`config.mk`:
```
export PLATFORM = asap7
export DESIGN_NAME = lcd_read
export DESIGN_NICKNAME = d
export VERILOG_FILES = /design/src/rtl/lcd_read.sv
export SDC_FILE = /design/constraint.sdc
export NUM_CORES = 1
export LEC_CHECK = 0
export ABC_AREA = 1
export BUFFER_PORTS_ARGS = -buffer_cell BUFx3_ASAP7_75t_R
export CAP_MARGIN = 20
export CORE_AREA = 1 1 9.6 9.8
export CORNER = TC
export CTS_CLUSTER_SIZE = 8
export DETAILED_ROUTE_END_ITERATION = 10
export DIE_AREA = 0 0 10.6 10.8
export MAX_ROUTING_LAYER = M5
export PLACE_DENSITY = 0.79
export SLEW_MARGIN = 0
export SYNTH_ARGS = -nofsm -noshare
export SYNTH_HDL_FRONTEND = slang
export SYNTH_SLANG_ARGS = --single-unit
```
`constraint.sdc`:
```
# times in ps, capacitances in fF
create_clock -name CLK -period 296 [get_ports CLK]
set_clock_uncertainty 20 [all_clocks]
set_input_delay 14.8 -clock CLK [delete_from_list [all_inputs] [get_ports CLK]]
set_output_delay 14.8 -clock CLK [all_outputs]
set_load 3 [all_outputs]
```
`src/rtl/lcd_read.sv`:
```
// lcd_read: one HD44780 4-bit read transaction (RW=1), high nibble first.
// Reads BF/AC (rs=0) or a data byte (rs=1). With poll=1 and rs=0 the BF/AC
// read repeats, bus held, until BF clears or MAX_POLLS reads have been made.
//
// Ports:
//   CLK, RESET      clock, synchronous active-high reset
//   start, rs, poll request, accepted only while ready=1
//   LCD_D_in        LCD data nibble, sampled on the edge ending each E pulse
//   LCD_E/RW/RS     LCD control strobes
//   READ            1 = FPGA bus driver released (tracks LCD_RW)
//   ready           idle, can accept start
//   data_out        last assembled byte
//   busy_flag       bit 7 of the last BF/AC read
//   addr_counter    bits 6:0 of the last BF/AC read
//   valid           one-cycle result pulse
//   timeout         one-cycle pulse with valid when polling gave up on BF
module lcd_read #(
  parameter int FREQ      = 50000000,
  parameter int T_AS_CYC  = 3,
  parameter int T_PW_CYC  = 12,
  parameter int T_LOW_CYC = 13,
  parameter int T_H_CYC   = 1,
  parameter int MAX_POLLS = 255
) (
  input  logic       CLK,
  input  logic       RESET,
  input  logic       start,
  input  logic       rs,
  input  logic       poll,
  input  logic [3:0] LCD_D_in,
  output logic       LCD_E,
  output logic       LCD_RW,
  output logic       LCD_RS,
  output logic       READ,
  output logic       ready,
  output logic [7:0] data_out,
  output logic       busy_flag,
  output logic [6:0] addr_counter,
  output logic       valid,
  output logic       timeout
);

  localparam int MAX_AP = (T_AS_CYC > T_PW_CYC) ? T_AS_CYC : T_PW_CYC;
  localparam int MAX_LH = (T_LOW_CYC > T_H_CYC) ? T_LOW_CYC : T_H_CYC;
  localparam int MAXC   = (MAX_AP > MAX_LH) ? MAX_AP : MAX_LH;
  localparam int CW     = (MAXC < 2) ? 1 : $clog2(MAXC);

  localparam logic [CW-1:0] AS_LAST  = CW'(T_AS_CYC - 1);
  localparam logic [CW-1:0] PW_LAST  = CW'(T_PW_CYC - 1);
  localparam logic [CW-1:0] LOW_LAST = CW'(T_LOW_CYC - 1);
  localparam logic [CW-1:0] H_LAST   = CW'(T_H_CYC - 1);

  if (MAX_POLLS < 1 || MAX_POLLS > 255 || FREQ <= 0 || MAXC < 1) begin : g_bad_param
    $error("lcd_read: parameter out of range");
  end

  typedef enum logic [2:0] {IDLE, SETUP, E_HI1, E_LO, E_HI2, HOLD, FINISH} state_t;

  state_t        state, state_nxt;
  logic [CW-1:0] cnt;
  logic [7:0]    poll_cnt, poll_inc;
  logic          rs_r, poll_r;
  logic          phase;      // 1 once the high nibble of the current read is in
  logic [3:0]    nib_hi, nib_lo;
  logic          accept, repeat_rd, finish_rd, idle_nxt;

  assign poll_inc = poll_cnt + 8'd1;

  always_comb begin
    state_nxt = state;
    accept    = 1'b0;
    repeat_rd = 1'b0;
    finish_rd = 1'b0;
    case (state)
      IDLE:   if (start && ready) begin
                state_nxt = SETUP;
                accept    = 1'b1;
              end
      SETUP:  if (cnt == AS_LAST)  state_nxt = E_HI1;
      E_HI1:  if (cnt == PW_LAST)  state_nxt = E_LO;
      E_LO:   if (cnt == LOW_LAST) state_nxt = phase ? E_HI2 : E_HI1;
      E_HI2:  if (cnt == PW_LAST)  state_nxt = HOLD;
      HOLD:   if (cnt == H_LAST)   state_nxt = FINISH;
      FINISH: begin
        // poll_inc already counts the read just finished
        if (poll_r && nib_hi[3] && (poll_inc < 8'(MAX_POLLS))) begin
          state_nxt = E_LO;
          repeat_rd = 1'b1;
        end else begin
          state_nxt = IDLE;
          finish_rd = 1'b1;
        end
      end
      default: state_nxt = IDLE;
    endcase
    // ready stays low through the valid cycle (the one after FINISH)
    idle_nxt = (state_nxt == IDLE) && (state != FINISH);
  end

  always_ff @(posedge CLK) begin
    if (RESET) begin
      state        <= IDLE;
      cnt          <= '0;
      poll_cnt     <= '0;
      rs_r         <= 1'b0;
      poll_r       <= 1'b0;
      phase        <= 1'b0;
      nib_hi       <= '0;
      nib_lo       <= '0;
      LCD_E        <= 1'b0;
      LCD_RW       <= 1'b0;
      LCD_RS       <= 1'b0;
      READ         <= 1'b0;
      ready        <= 1'b1;
      data_out     <= '0;
      busy_flag    <= 1'b0;
      addr_counter <= '0;
      valid        <= 1'b0;
      timeout      <= 1'b0;
    end else begin
      state <= state_nxt;
      cnt   <= (state_nxt != state || state == IDLE) ? '0 : cnt + 1'b1;

      if (accept) begin
        rs_r     <= rs;
        poll_r   <= poll & ~rs;
        poll_cnt <= '0;
        phase    <= 1'b0;
        LCD_RS   <= rs;
      end
      if (state == E_HI1 && state_nxt == E_LO) begin
        nib_hi <= LCD_D_in;
        phase  <= 1'b1;
      end
      if (state == E_HI2 && state_nxt == HOLD)
        nib_lo <= LCD_D_in;
      if (repeat_rd) begin
        poll_cnt <= poll_inc;
        phase    <= 1'b0;
      end
      if (finish_rd) begin
        poll_cnt <= poll_inc;
        data_out <= {nib_hi, nib_lo};
        if (!rs_r) begin
          busy_flag    <= nib_hi[3];
          addr_counter <= {nib_hi[2:0], nib_lo};
        end
      end

      valid   <= finish_rd;
      timeout <= finish_rd & poll_r & nib_hi[3];
      LCD_E   <= (state_nxt == E_HI1) || (state_nxt == E_HI2);
      ready   <= idle_nxt;
      LCD_RW  <= ~idle_nxt;
      READ    <= ~idle_nxt;
    end
  end

endmodule

```
==> summary.md, run 1 <==
| Metric | Value |
|---|---|
| Final WS setup | `-21.0 ps` |
| Worst slew pin tran | `between 70 and 80 ps` |
| Total number of vias | `about 2400` |
| Port Buffer Count | `31` |
| Place WS | `-18.5 ps` |
| First-pass GRT wire length | `1.03 mm` |
| Fill cells | `364` |
| Switching share of total power | `between 20 and 30%` |
| Worst Setup SP | `poll_cnt[0]` |
| Total negative slack | `-361 ps` |
| Post-synthesis register bit count | `between 40 and 50` |
| CTS tree | `built` |
| Startpoint Class | `register` |
| Period minus WS final | `between 300 and 400 ps` |
| Adder-cell share of the synthesized area | `0%` |
| Initial DRC count | `37` |
| Design Power | `0.000383 W` |
| XOR/XNOR Fraction of Synth Area | `under 10%` |
| Wire length on M2 | `between 200 and 250 um` |
| DR pass1 iterations | `3` |
| Seq/Total Area, Yosys | `roughly two fifths` |
| Ports | `32` |
| Syn avg cell area | `0.125 sq um` |
| Max Cap Viol | `0` |
| Core area | `73.7 sq um` |
| M3 WL | `318 um` |
| Result of the run | `finished with violations` |
| Share of cells above drive strength 1 | `44.1%` |
| Leakage | `47.4 nW` |
| Synth warn | `1` |
| Post-layout instance area | `44.8 sq um` |
| Layout area overhead | `29.2%` |
| Worst slew margin | `76.5%` |
| Achievable Freq | `roughly 3200 MHz` |
| Die area | `114 sq um` |
| Starting Density | `47.1%` |
| VDD IR max | `roughly 2600 uV` |
| Final Max Slew Viols | `0` |
| Cells after synthesis | `277` |
| Largest family of logic cells by synthesized area | `simple AND/OR/NAND/NOR gates` |
| Clock power frac | `31.6%` |
| Largest area contributor in the netlist | `DFFHQNx1` |
| Largest net degree at the start of global routing | `21` |
| Critical path endpoint category | `register` |
| Worst skew pair latency | `~58 ps` |
| Max Buffers Root-to-Sink | `2` |
| Post-synthesis compound-gate area fraction | `around 22%` |
| RSZ-0062 raised after global routing | `true` |
| Final #Nets | `373` |
| Area of the mapped netlist | `34.7 sq um` |
| Final GP Congestion | `0.540` |
| Final period utilization | `107%` |
| Post-DP HPWL | `around 470 um` |
| Row cnt | `32` |
| Failing checks | `negative setup slack` |
| Die width | `between 10 and 15 um` |
| WL M4 | `38 um` |
| Sequential Power Share | `51.3%` |
| Reg clk slew, reported paths | `47 ps` |
| Die height | `10.8 um` |
| Vias in the first global route | `~2400` |
| Post-DP Area | `41.1 sq um` |
| Crit Path Max Fanout | `4` |
| Diodes inserted | `0` |
| H-Tree Level Count | `2` |
| Grt total ovfl | `0` |
| WL per Instance | `between 1 and 1.5 um` |
| Synthesized-area fraction occupied by and/or/nand/nor cells | `around 28%` |
| Combinational share of power | `17.1%` |
| Total CTS buffers | `5` |
| Switching Power | `between 0.0001 and 0.00015 W` |
| Syn Nets | `286` |
| Post-route ant nets | `0` |
| Largest cells by area after synthesis | `DFFHQNx1, NOR2x1, INVx1` |
| Cell variety after synth | `27` |
| Final hold violations | `0` |
| Total track usage | `9.06%` |
| Internal | `~0.00028 W` |
| Clock sink count | `47` |
| Kind of critical path | `reg -> reg` |
| Power Density | `8550 nW/um^2` |
| Top-area cell type share of the netlist area | `between 30% and 40%` |
| Worst Min Path Start | `start` |
| Critical Path RT | `320 ps` |
| Root Driver | `BUFx2` |
| Final setup vio count | `22` |
| Remaining DRCs | `0` |
| Worst min path class | `in -> reg` |
| Crit Reg-Reg Startpoint | `poll_cnt[0]` |
| CP Data Arrival Time | `roughly 340 ps` |
| Avg Vias per Cell | `5.62` |
| WL final | `607 um` |
-- flip-flops by register name, indices dropped and copies added (netlist names) --
name	count
data_out	8
poll_cnt	8
addr_counter	7
cnt	4
nib_hi	4
nib_lo	4
state	3
LCD_E	1
READ	1
busy_flag	1
phase	1
poll_r	1
ready	1
rs_r	1
timeout	1
valid	1
-- cell usage in the layout (no fill, tap or decap), types with 9 or more instances in the layout --
cell type   n
BUFx3      57
INVx1      49
DFFHQNx1   47
BUFx2      31
NOR2x1     27
OA21x2     21
AND3x1     19
NAND2x1    15
AOI21x1    14
AO21x1     10
OAI21x1     9
-- timing repair --
action,4_1_cts,5_1_grt
resized for setup,3,4
pin swaps,7,5
hold buffers,26,0
gates cloned,1,0
hold endpoints to repair,25,0
setup buffers,2,2
endpoints found under the setup margin,24,28
-- layout make-up --
cell class / instances / area, sq um / share of cell area, %
Sequential cell: 47 / 13.7 / 30.6
Clock inverter: 2 / 0.394 / 0.878
Inverter: 54 / 2.43 / 5.43
Multi-Input combinational cell: 166 / 17.7 / 39.5
Clock buffer: 6 / 0.802 / 1.79
Timing Repair Buffer: 90 / 7.90 / 17.6
Tap cell: 64 / 1.87 / 4.16
-- cell usage after synthesis --
| cell | n |
|---|---|
| DFFHQNx1 | 47 |
| NAND2x2 | 4 |
| NOR2x2 | 7 |
| OR3x1 | 1 |
| AOI211x1 | 1 |
| AOI21x1 | 14 |
| BUFx3 | 1 |
| INVx2 | 2 |
| BUFx2 | 7 |
| AND2x2 | 8 |
| BUFx6f | 2 |
| OAI22x1 | 1 |
| AO32x1 | 1 |
| OAI21x1 | 9 |
| AND4x1 | 2 |
| NAND3x1 | 2 |
| INVx1 | 52 |
| NAND3x2 | 1 |
| AND3x1 | 20 |
| XOR2x2 | 4 |
| NOR2x1 | 27 |
| OA21x2 | 21 |
| AO21x1 | 10 |
| AO21x2 | 4 |
| NAND2x1 | 15 |
| NOR3x1 | 6 |
| OA211x2 | 8 |
-- kinds of logic (layout without fill, tap and decap cells) --
family,Yosys count,after routing
compound gates,69,69
flops,47,47
buf+inv,64,152
simple gates,93,93
xor+xnor,4,4
-- worst paths after layout --
path | slack, ps | endpoint | cells past startpoint
hold / removal | 9 | phase | 6
hold reg to reg | 31 | addr_counter[4] | 1
setup / recovery | -21 | cnt[2] | 9
setup reg to reg | -21 | cnt[2] | 9
-- power groups by stage --
stage	Clock, W	Sequential (W)	Combinational, W
5_1_grt	0.000127	0.000197	0.0000687
2_1_floorplan	0	0.000205	0.0000449
3_3_place_gp	0	0.000205	0.0000593
4_1_cts	0.000122	0.000196	0.0000645
6_report	0.000121	0.000197	0.0000657
3_5_place_dp	0	0.000205	0.0000596
-- metrics by stage --
| stage | hold WS, ps | util, % | std cells |
|---|---|---|---|
| finish | 9.44 | 60.8 | 429 |
| CTS | 9.95 | 60.4 | 427 |
| global placement | 22.5 | 55.8 | 390 |
| floorplan | 5.64 | - | 277 |
| global route | 8.86 | 60.8 | 429 |
| detailed placement | 22.7 | 55.8 | 390 |
-- critical path, cell delays in order, from the launching register on --
cell and delay [ps]:
DFFHQNx1 73, NOR2x2 26, NAND3x2 32, NOR3x1 22, NOR2x1 18, AOI21x1 19, BUFx6f 23, AOI21x1 15
XOR2x2 38, NOR3x1 14
-- layer usage --
metal | part of all wire [%] | global-route usage [%]
M2 | 38 | 14.0
M3 | 52 | 15.6
M4 | 6.3 | 2.03
M5 | 3.1 | 1.93
M6 | 0 | -
M7 | 0 | -
(Power assumes the default switching activity.)
==> run 2: changes to the inputs <==
--- a/config.mk
+++ b/config.mk
@@ -14,7 +14,7 @@
 export DETAILED_ROUTE_END_ITERATION = 10
 export DIE_AREA = 0 0 10.6 10.8
 export MAX_ROUTING_LAYER = M5
-export PLACE_DENSITY = 0.79
+export PLACE_DENSITY = 0.71
 export SLEW_MARGIN = 0
 export SYNTH_ARGS = -nofsm -noshare
 export SYNTH_HDL_FRONTEND = slang
==> run 2 against run 1 <==
Net effect:
- the run still ends with negative setup slack unresolved
- highest routed layer unchanged
- critical endpoint unchanged
- sequential cell count did not move
- die area did not move
- setup slack improved by 1.6 ps
==> summary.md, run 2 (same netlist as run 1, synthesis figures left out) <==
| Metric | Value |
|---|---|
| Post-DP HPWL | `467 um (-0.45%)` |
| GRT busiest layer | `M2` |
| GR Util M3 | `14.5% (-1.1 points)` |
| Total CTS buffers | `5 (unchanged)` |
| Share of cells above drive strength 1 | `44.8% (+0.70 points)` |
| Achievable Freq | `3170 MHz (+0.52%)` |
| Worst Min Path Start | `RESET` |
| Row cnt | `32 (unchanged)` |
| Critical Path RT | `318 ps (-2 ps)` |
| Final period utilization | `107% (-0.55 points)` |
| Cells on worst reg2reg path | `9 (unchanged)` |
| Post-route ant nets | `0 (unchanged)` |
| Max Buffers Root-to-Sink | `2 (unchanged)` |
| Sequential Power Share | `54.6% (+3.3 points)` |
| Failing checks | `negative setup slack` |
| Remaining DRCs | `0 (unchanged)` |
| CP cell instances | `NOR2x1, NAND3x2, NOR3x1, NOR2x1, AOI21x1, BUFx3, AOI21x1, XOR2x2, NOR3x1` |
| Layout area overhead | `27.9%` |
| Result of the run | `finished with violations` |
| Final setup vio count | `22 (unchanged)` |
| M4 GRT Util | `2.25% (+0.21 points)` |
| Final WS setup | `-19.3 ps (+1.64 ps)` |
| Final GP Congestion | `0.534 (-1.1%)` |
| Place WS | `-16.7 ps (+1.77 ps)` |
| Crit Reg-Reg Startpoint | `poll_cnt[5]` |
| R2R Setup Slk | `-19 ps (+2 ps)` |
| First-pass GRT wire length | `1.02 mm (-1.5%)` |
| Avg Vias per Cell | `5.72 (+1.8%)` |
| Startpoint Class | `register` |
| Multi-input gate area | `17.9 sq um (+0.99%)` |
| Clock power frac | `27.8% (-3.8 points)` |
| Worst slew pin tran | `89.7 ps (+14.6 ps)` |
| Clock sink count | `47 (unchanged)` |
| Critical path endpoint category | `register` |
| VDD IR max | `2340 uV (-11%)` |
| Initial DRC count | `63 (+70%)` |
| WL final | `607 um (unchanged)` |
| GR Util M2 | `14.6% (+0.58 points)` |
| Final Max Slew Viols | `0 (unchanged)` |
| Commonest non-fill, non-tap cell in the layout | `BUFx3` |
| Commonest cells after routing, fill and taps aside | `BUFx3, INVx1, DFFHQNx1` |
| Die width | `10.6 um (unchanged)` |
| DR pass1 iterations | `3 (unchanged)` |
| Leakage | `46.8 nW (-1.3%)` |
| Power Density | `8140 nW/um^2 (-4.8%)` |
| RSZ-0062 raised after global routing | `true` |
| Top Registers | `data_out x8, poll_cnt x8, addr_counter x7` |
| H-Tree Level Count | `2 (unchanged)` |
| Hold depth | `5 (-1)` |
| Total track usage | `8.90% (-0.16 points)` |
| Total number of vias | `2458 (+2.0%)` |
| Die height | `10.8 um (unchanged)` |
| CP Data Arrival Time | `338 ps (-3 ps)` |
| Switching share of total power | `29.1% (+1.5 points)` |
| Worst slew margin | `72.0% (-4.6 points)` |
| Grt total ovfl | `0 (unchanged)` |
| Starting Density | `47.1% (unchanged)` |
| Fill cells | `396 (+8.8%)` |
| Internal | `0.000256 W (-7.7%)` |
| Hold path endpoint | `phase` |
| Final core occ | `60.2% (-0.61 points)` |
| Period minus WS final | `315 ps (-1.64 ps)` |
| WL per Instance | `1.41 um (-0.23%)` |
| Die area | `114 sq um (unchanged)` |
| Reg clk slew, reported paths | `46 ps (about the same)` |
| Largest net degree at the start of global routing | `22 (+4.8%)` |
| RR Endpoint | `cnt[2]` |
| Worst min path class | `in -> reg` |
| Max incr delay on CP | `66 ps (-7 ps)` |
| Max Cap Viol | `0 (unchanged)` |
| Final hold violations | `0 (unchanged)` |
| Port Buffer Count | `31 (unchanged)` |
| Vias in the first global route | `2437 (+0.33%)` |
| CTS tree | `built` |
| Diodes inserted | `0 (unchanged)` |
| Ports | `32 (unchanged)` |
| Slowest cell on the critical path | `DFFHQNx1` |
| Core area | `73.7 sq um (unchanged)` |
| Final #Nets | `374 (+0.27%)` |
| Combinational share of power | `17.6% (+0.5 points)` |
| Worst skew pair latency | `58 ps (about the same)` |
| Kind of critical path | `reg -> reg` |
| Root Driver | `BUFx2` |
| Switching Power | `0.000105 W (-0.62%)` |
| FF/Latch Area | `13.7 sq um (unchanged)` |
| Crit Path Max Fanout | `4 (unchanged)` |
==> run 2: per-stage QoR <==
| stage | cells | area, sq um | setup TNS, ps | hold WS, ps | total power (W) |
|---|---|---|---|---|---|
| floorplan | 277 | 34.8 | -451 | 5.64 | 0.000250 |
| global placement | 391 | 41.1 | -130 | 22.4 | 0.000264 |
| detailed placement | 391 | 41.1 | -248 | 23.0 | 0.000264 |
| CTS | 428 | 44.1 | -380 | 8.52 | 0.000362 |
| global route | 430 | 44.4 | -500 | 9.42 | 0.000370 |
| finish | 430 | 44.4 | -259 | 9.15 | 0.000361 |
==> run 2: layout make-up <==
class	count	area share (%)
multi-input combinational	167	40.3
clock buffer	6	1.28
sequential	47	30.9
inverter	54	5.49
tap	64	4.20
timing repair buffer	90	17.4
clock inverter	2	0.394
==> run 2: power by group through the flow <==
stage	sequential (W)	clock, W	combinational, W
floorplan	0.000205	0	0.0000449
global placement	0.000205	0	0.0000586
detailed placement	0.000205	0	0.0000589
CTS	0.000197	0.000101	0.0000637
global route	0.000197	0.000106	0.0000663
finish	0.000197	0.000100	0.0000635
==> run 2: how the worst max path moves through the flow <==
stage | start | endpoint | slack [ps] | cells past startpoint
after floorplan | poll_cnt[1] | addr_counter[4] | -31 | 11
after global placement | poll_cnt[0] | ready | -11 | 10
after detailed placement | poll_cnt[0] | cnt[1] | -17 | 10
after CTS | poll_cnt[0] | cnt[1] | -22 | 10
after global routing | poll_cnt[2] | cnt[1] | -27 | 10
final | poll_cnt[5] | cnt[2] | -19 | 9
==> run 2: timing repair <==
action | CTS | global route
setup endpoints to repair | 24 | 26
hold buffers | 26 | 0
pin swaps | 12 | 12
gates cloned | 2 | 0
setup buffers | 1 | 2
hold endpoints to repair | 26 | 0
resized for setup | 3 | 5
==> run 2: metal layers <==
| layer | routed length [um] | vias to the layer above | share of wire, % |
|---|---|---|---|
| M4 | 38 | 24 | 6.3 |
| M1 | - | 1057 | - |
| M2 | 243 | 1285 | 40 |
| M6 | 0 | 0 | 0 |
| M3 | 308 | 92 | 51 |
| M5 | 17 | 0 | 2.8 |
| M7 | 0 | - | 0 |
==> run 2: critical path, delay by kind of cell (launching register included) <==
kind                      cells  cell delay, ps
and+or+nand+nor               5             114
DFF                           1              66
xor gates and xnor gates      1              39
AOI/OAI and AO/OA             2              35
buffers and inverters         1              25
==> run 3: changes to the inputs <==
==> constraint.sdc (replaced) <==
# times in ps, capacitances in fF
create_clock -name CLK -period 290 [get_ports CLK]
set_clock_uncertainty 20 [all_clocks]
set_input_delay 14.5 -clock CLK [delete_from_list [all_inputs] [get_ports CLK]]
set_output_delay 14.5 -clock CLK [all_outputs]
set_load 3 [all_outputs]
==> run 3 against run 2 <==
Net effect:
- the flow still finishes with violations (negative setup slack)
- setup slack got worse by 7.2 ps
- core utilization increased by 1.1 points
- first-iteration DRC count shrank 21%
- non-clock buffer count up 1
- largest cell class unchanged
- largest power group unchanged
==> summary.md, run 3 (same netlist as run 1, synthesis figures left out) <==
| Metric | Value |
|---|---|
| Result of the run | `finished with violations` |
| Failing checks | `negative setup slack` |
| Worst slew pin tran | `88.2 ps (-1.47 ps)` |
| Post-DP Area | `41.2 sq um (+0.21%)` |
| Worst slew margin | `72.4% (+0.46 points)` |
| Final GP Congestion | `0.541 (+1.2%)` |
| Critical path endpoint category | `register` |
| Grt total ovfl | `0 (unchanged)` |
| Vias in the first global route | `2397 (-1.6%)` |
| Achievable Freq | `3160 MHz (-0.38%)` |
| Layout area overhead | `30.3%` |
| Row cnt | `32 (unchanged)` |
| Avg Vias per Cell | `5.77 (+0.95%)` |
| Slowest cell on the critical path | `DFFHQNx1` |
| Cells on worst reg2reg path | `10 (+1)` |
| Place WS | `-20.6 ps (-3.87 ps)` |
| RSZ-0062 raised after global routing | `true` |
| Final #Nets | `375 (+0.27%)` |
| Root Driver | `BUFx2` |
| WL per Instance | `1.41 um (about the same)` |
| DR pass1 iterations | `2 (-1)` |
| Max incr delay on CP | `74 ps (+8 ps)` |
| Critical Path RT | `314 ps (-4 ps)` |
| WHS | `8.67 ps (-0.474 ps)` |
| Remaining DRCs | `0 (unchanged)` |
| Crit Path Max Fanout | `4 (unchanged)` |
| Final hold violations | `0 (unchanged)` |
| Ports | `32 (unchanged)` |
| First-pass GRT wire length | `1.03 mm (+1.2%)` |
| Kind of critical path | `reg -> reg` |
| Initial DRC count | `50 (-21%)` |
| Combinational share of power | `15.6% (-2.0 points)` |
| CP cell instances | `NOR2x2, NAND2x2, NOR2x1, AOI21x1, NOR2x1, AOI21x1, BUFx3, AOI21x1, XOR2x2, NOR3x1` |
| VDD IR max | `2940 uV (+26%)` |
| Die width | `10.6 um (unchanged)` |
| Total track usage | `9.09% (+0.19 points)` |
| Sequential Power Share | `47.2% (-7.4 points)` |
| Max Cap Viol | `0 (unchanged)` |
| Switching share of total power | `26.1% (-3.0 points)` |
| Commonest cells after routing, fill and taps aside | `BUFx3, INVx1, DFFHQNx1` |
| CP Data Arrival Time | `341 ps (+3 ps)` |
| Hold depth | `5 (unchanged)` |
| Clock power frac | `37.3% (+9.5 points)` |
| Power Density | `9430 nW/um^2 (+16%)` |
| Share of cells above drive strength 1 | `45.0% (+0.15 points)` |
| Total number of vias | `2487 (+1.2%)` |
| Max Buffers Root-to-Sink | `2 (unchanged)` |
| Switching Power | `0.000111 W (+5.8%)` |
| Post-layout instance area | `45.2 sq um (+1.8%)` |
| Clock sink count | `47 (unchanged)` |
| Leakage | `48.2 nW (+3.1%)` |
| Post-route ant nets | `0 (unchanged)` |
| Starting Density | `47.1% (unchanged)` |
| Die height | `10.8 um (unchanged)` |
| Startpoint Class | `register` |
| Critical Path Most Common Cell | `AOI21x1` |
| Final period utilization | `109% (+2.6 points)` |
| CTS tree | `built` |
| Cells after DPL | `392 (+0.26%)` |
| Worst min path class | `in -> reg` |
| Final Max Slew Viols | `0 (unchanged)` |
| Port Buffer Count | `31 (unchanged)` |
| Commonest non-fill, non-tap cell in the layout | `BUFx3` |
| Core area | `73.7 sq um (unchanged)` |
| Worst skew pair latency | `59 ps (+2 ps)` |
| Top Registers | `data_out x8, poll_cnt x8, addr_counter x7` |
| Diodes inserted | `0 (unchanged)` |
| Post-DP HPWL | `465 um (-0.45%)` |
| Final WS setup | `-26.5 ps (-7.20 ps)` |
| Non-Filler Instances | `431 (+0.23%)` |
| Reg clk slew, reported paths | `48 ps (+2 ps)` |
| Period minus WS final | `317 ps (+1.20 ps)` |
| Internal | `0.000315 W (+23%)` |
| Fill cells | `391 (-1.3%)` |
| H-Tree Level Count | `2 (unchanged)` |
| Die area | `114 sq um (unchanged)` |
| Total CTS buffers | `5 (unchanged)` |
| Largest net degree at the start of global routing | `22 (unchanged)` |
| Final setup vio count | `25 (+14%)` |
| WL final | `609 um (+0.33%)` |
[run 3: cell count changes in the layout (fill, tap and decap cells not counted), sizes merged]
cell / delta
BUF: +2
INV: -1
[run 3: final timing paths]
check | endpoint | startpoint | slack [ps]
max | cnt[3] | poll_cnt[0] | -27
min | phase | RESET | 9
max reg2reg | cnt[3] | poll_cnt[0] | -27
min reg2reg | data_out[6] | data_out[6] | 31
[run 3: power groups by stage]
stage               logic [W]  registers (W)  clock network [W]
floorplan           0.0000459       0.000209                  0
global placement    0.0000608       0.000210                  0
detailed placement  0.0000610       0.000210                  0
CTS                 0.0000660       0.000201           0.000159
global route        0.0000695       0.000201           0.000165
finish              0.0000663       0.000201           0.000159
[run 3: worst max-delay path: cells and delay by family, from the launching register on]
kind | cells | cell delay [ps]
xor+xnor | 1 | 39
flops | 1 | 74
simple gates | 5 | 92
buf+inv | 1 | 25
compound gates | 3 | 50
[run 3: what timing repair did]
action | 4_1_cts | 5_1_grt
pin swaps | 13 | 7
resized for setup | 4 | 5
endpoints found under the setup margin | 25 | 31
setup buffers | 1 | 3
hold endpoints to repair | 26 | 0
gates cloned | 2 | 0
hold buffers | 25 | 0
[run 3: stage by stage]
step	setup TNS (ps)	power (W)	util, %
6_report	-490	0.000426	61.3
5_1_grt	-788	0.000436	61.3
4_1_cts	-470	0.000426	60.7
3_5_place_dp	-330	0.000271	55.9
3_3_place_gp	-250	0.000270	55.9
2_1_floorplan	-583	0.000255	-
[run 3: metal layers]
layer,vias to the layer above,global-route usage (%),wire length (um)
M7,-,-,0
M1,1059,-,-
M5,0,2.30,21
M6,0,-,0
M2,1321,14.5,235
M4,25,2.21,43
M3,82,14.9,310
[run 3: final cells by class]
cell class,count,area [sq um],share of cell area [%]
Timing Repair Buffer,91,7.89,17.5
Sequential cell,47,13.7,30.3
Clock inverter,1,0.117,0.258
Tap cell,64,1.87,4.13
Multi-Input combinational cell,167,18.0,39.7
Clock buffer,7,1.24,2.74
Inverter,54,2.42,5.35
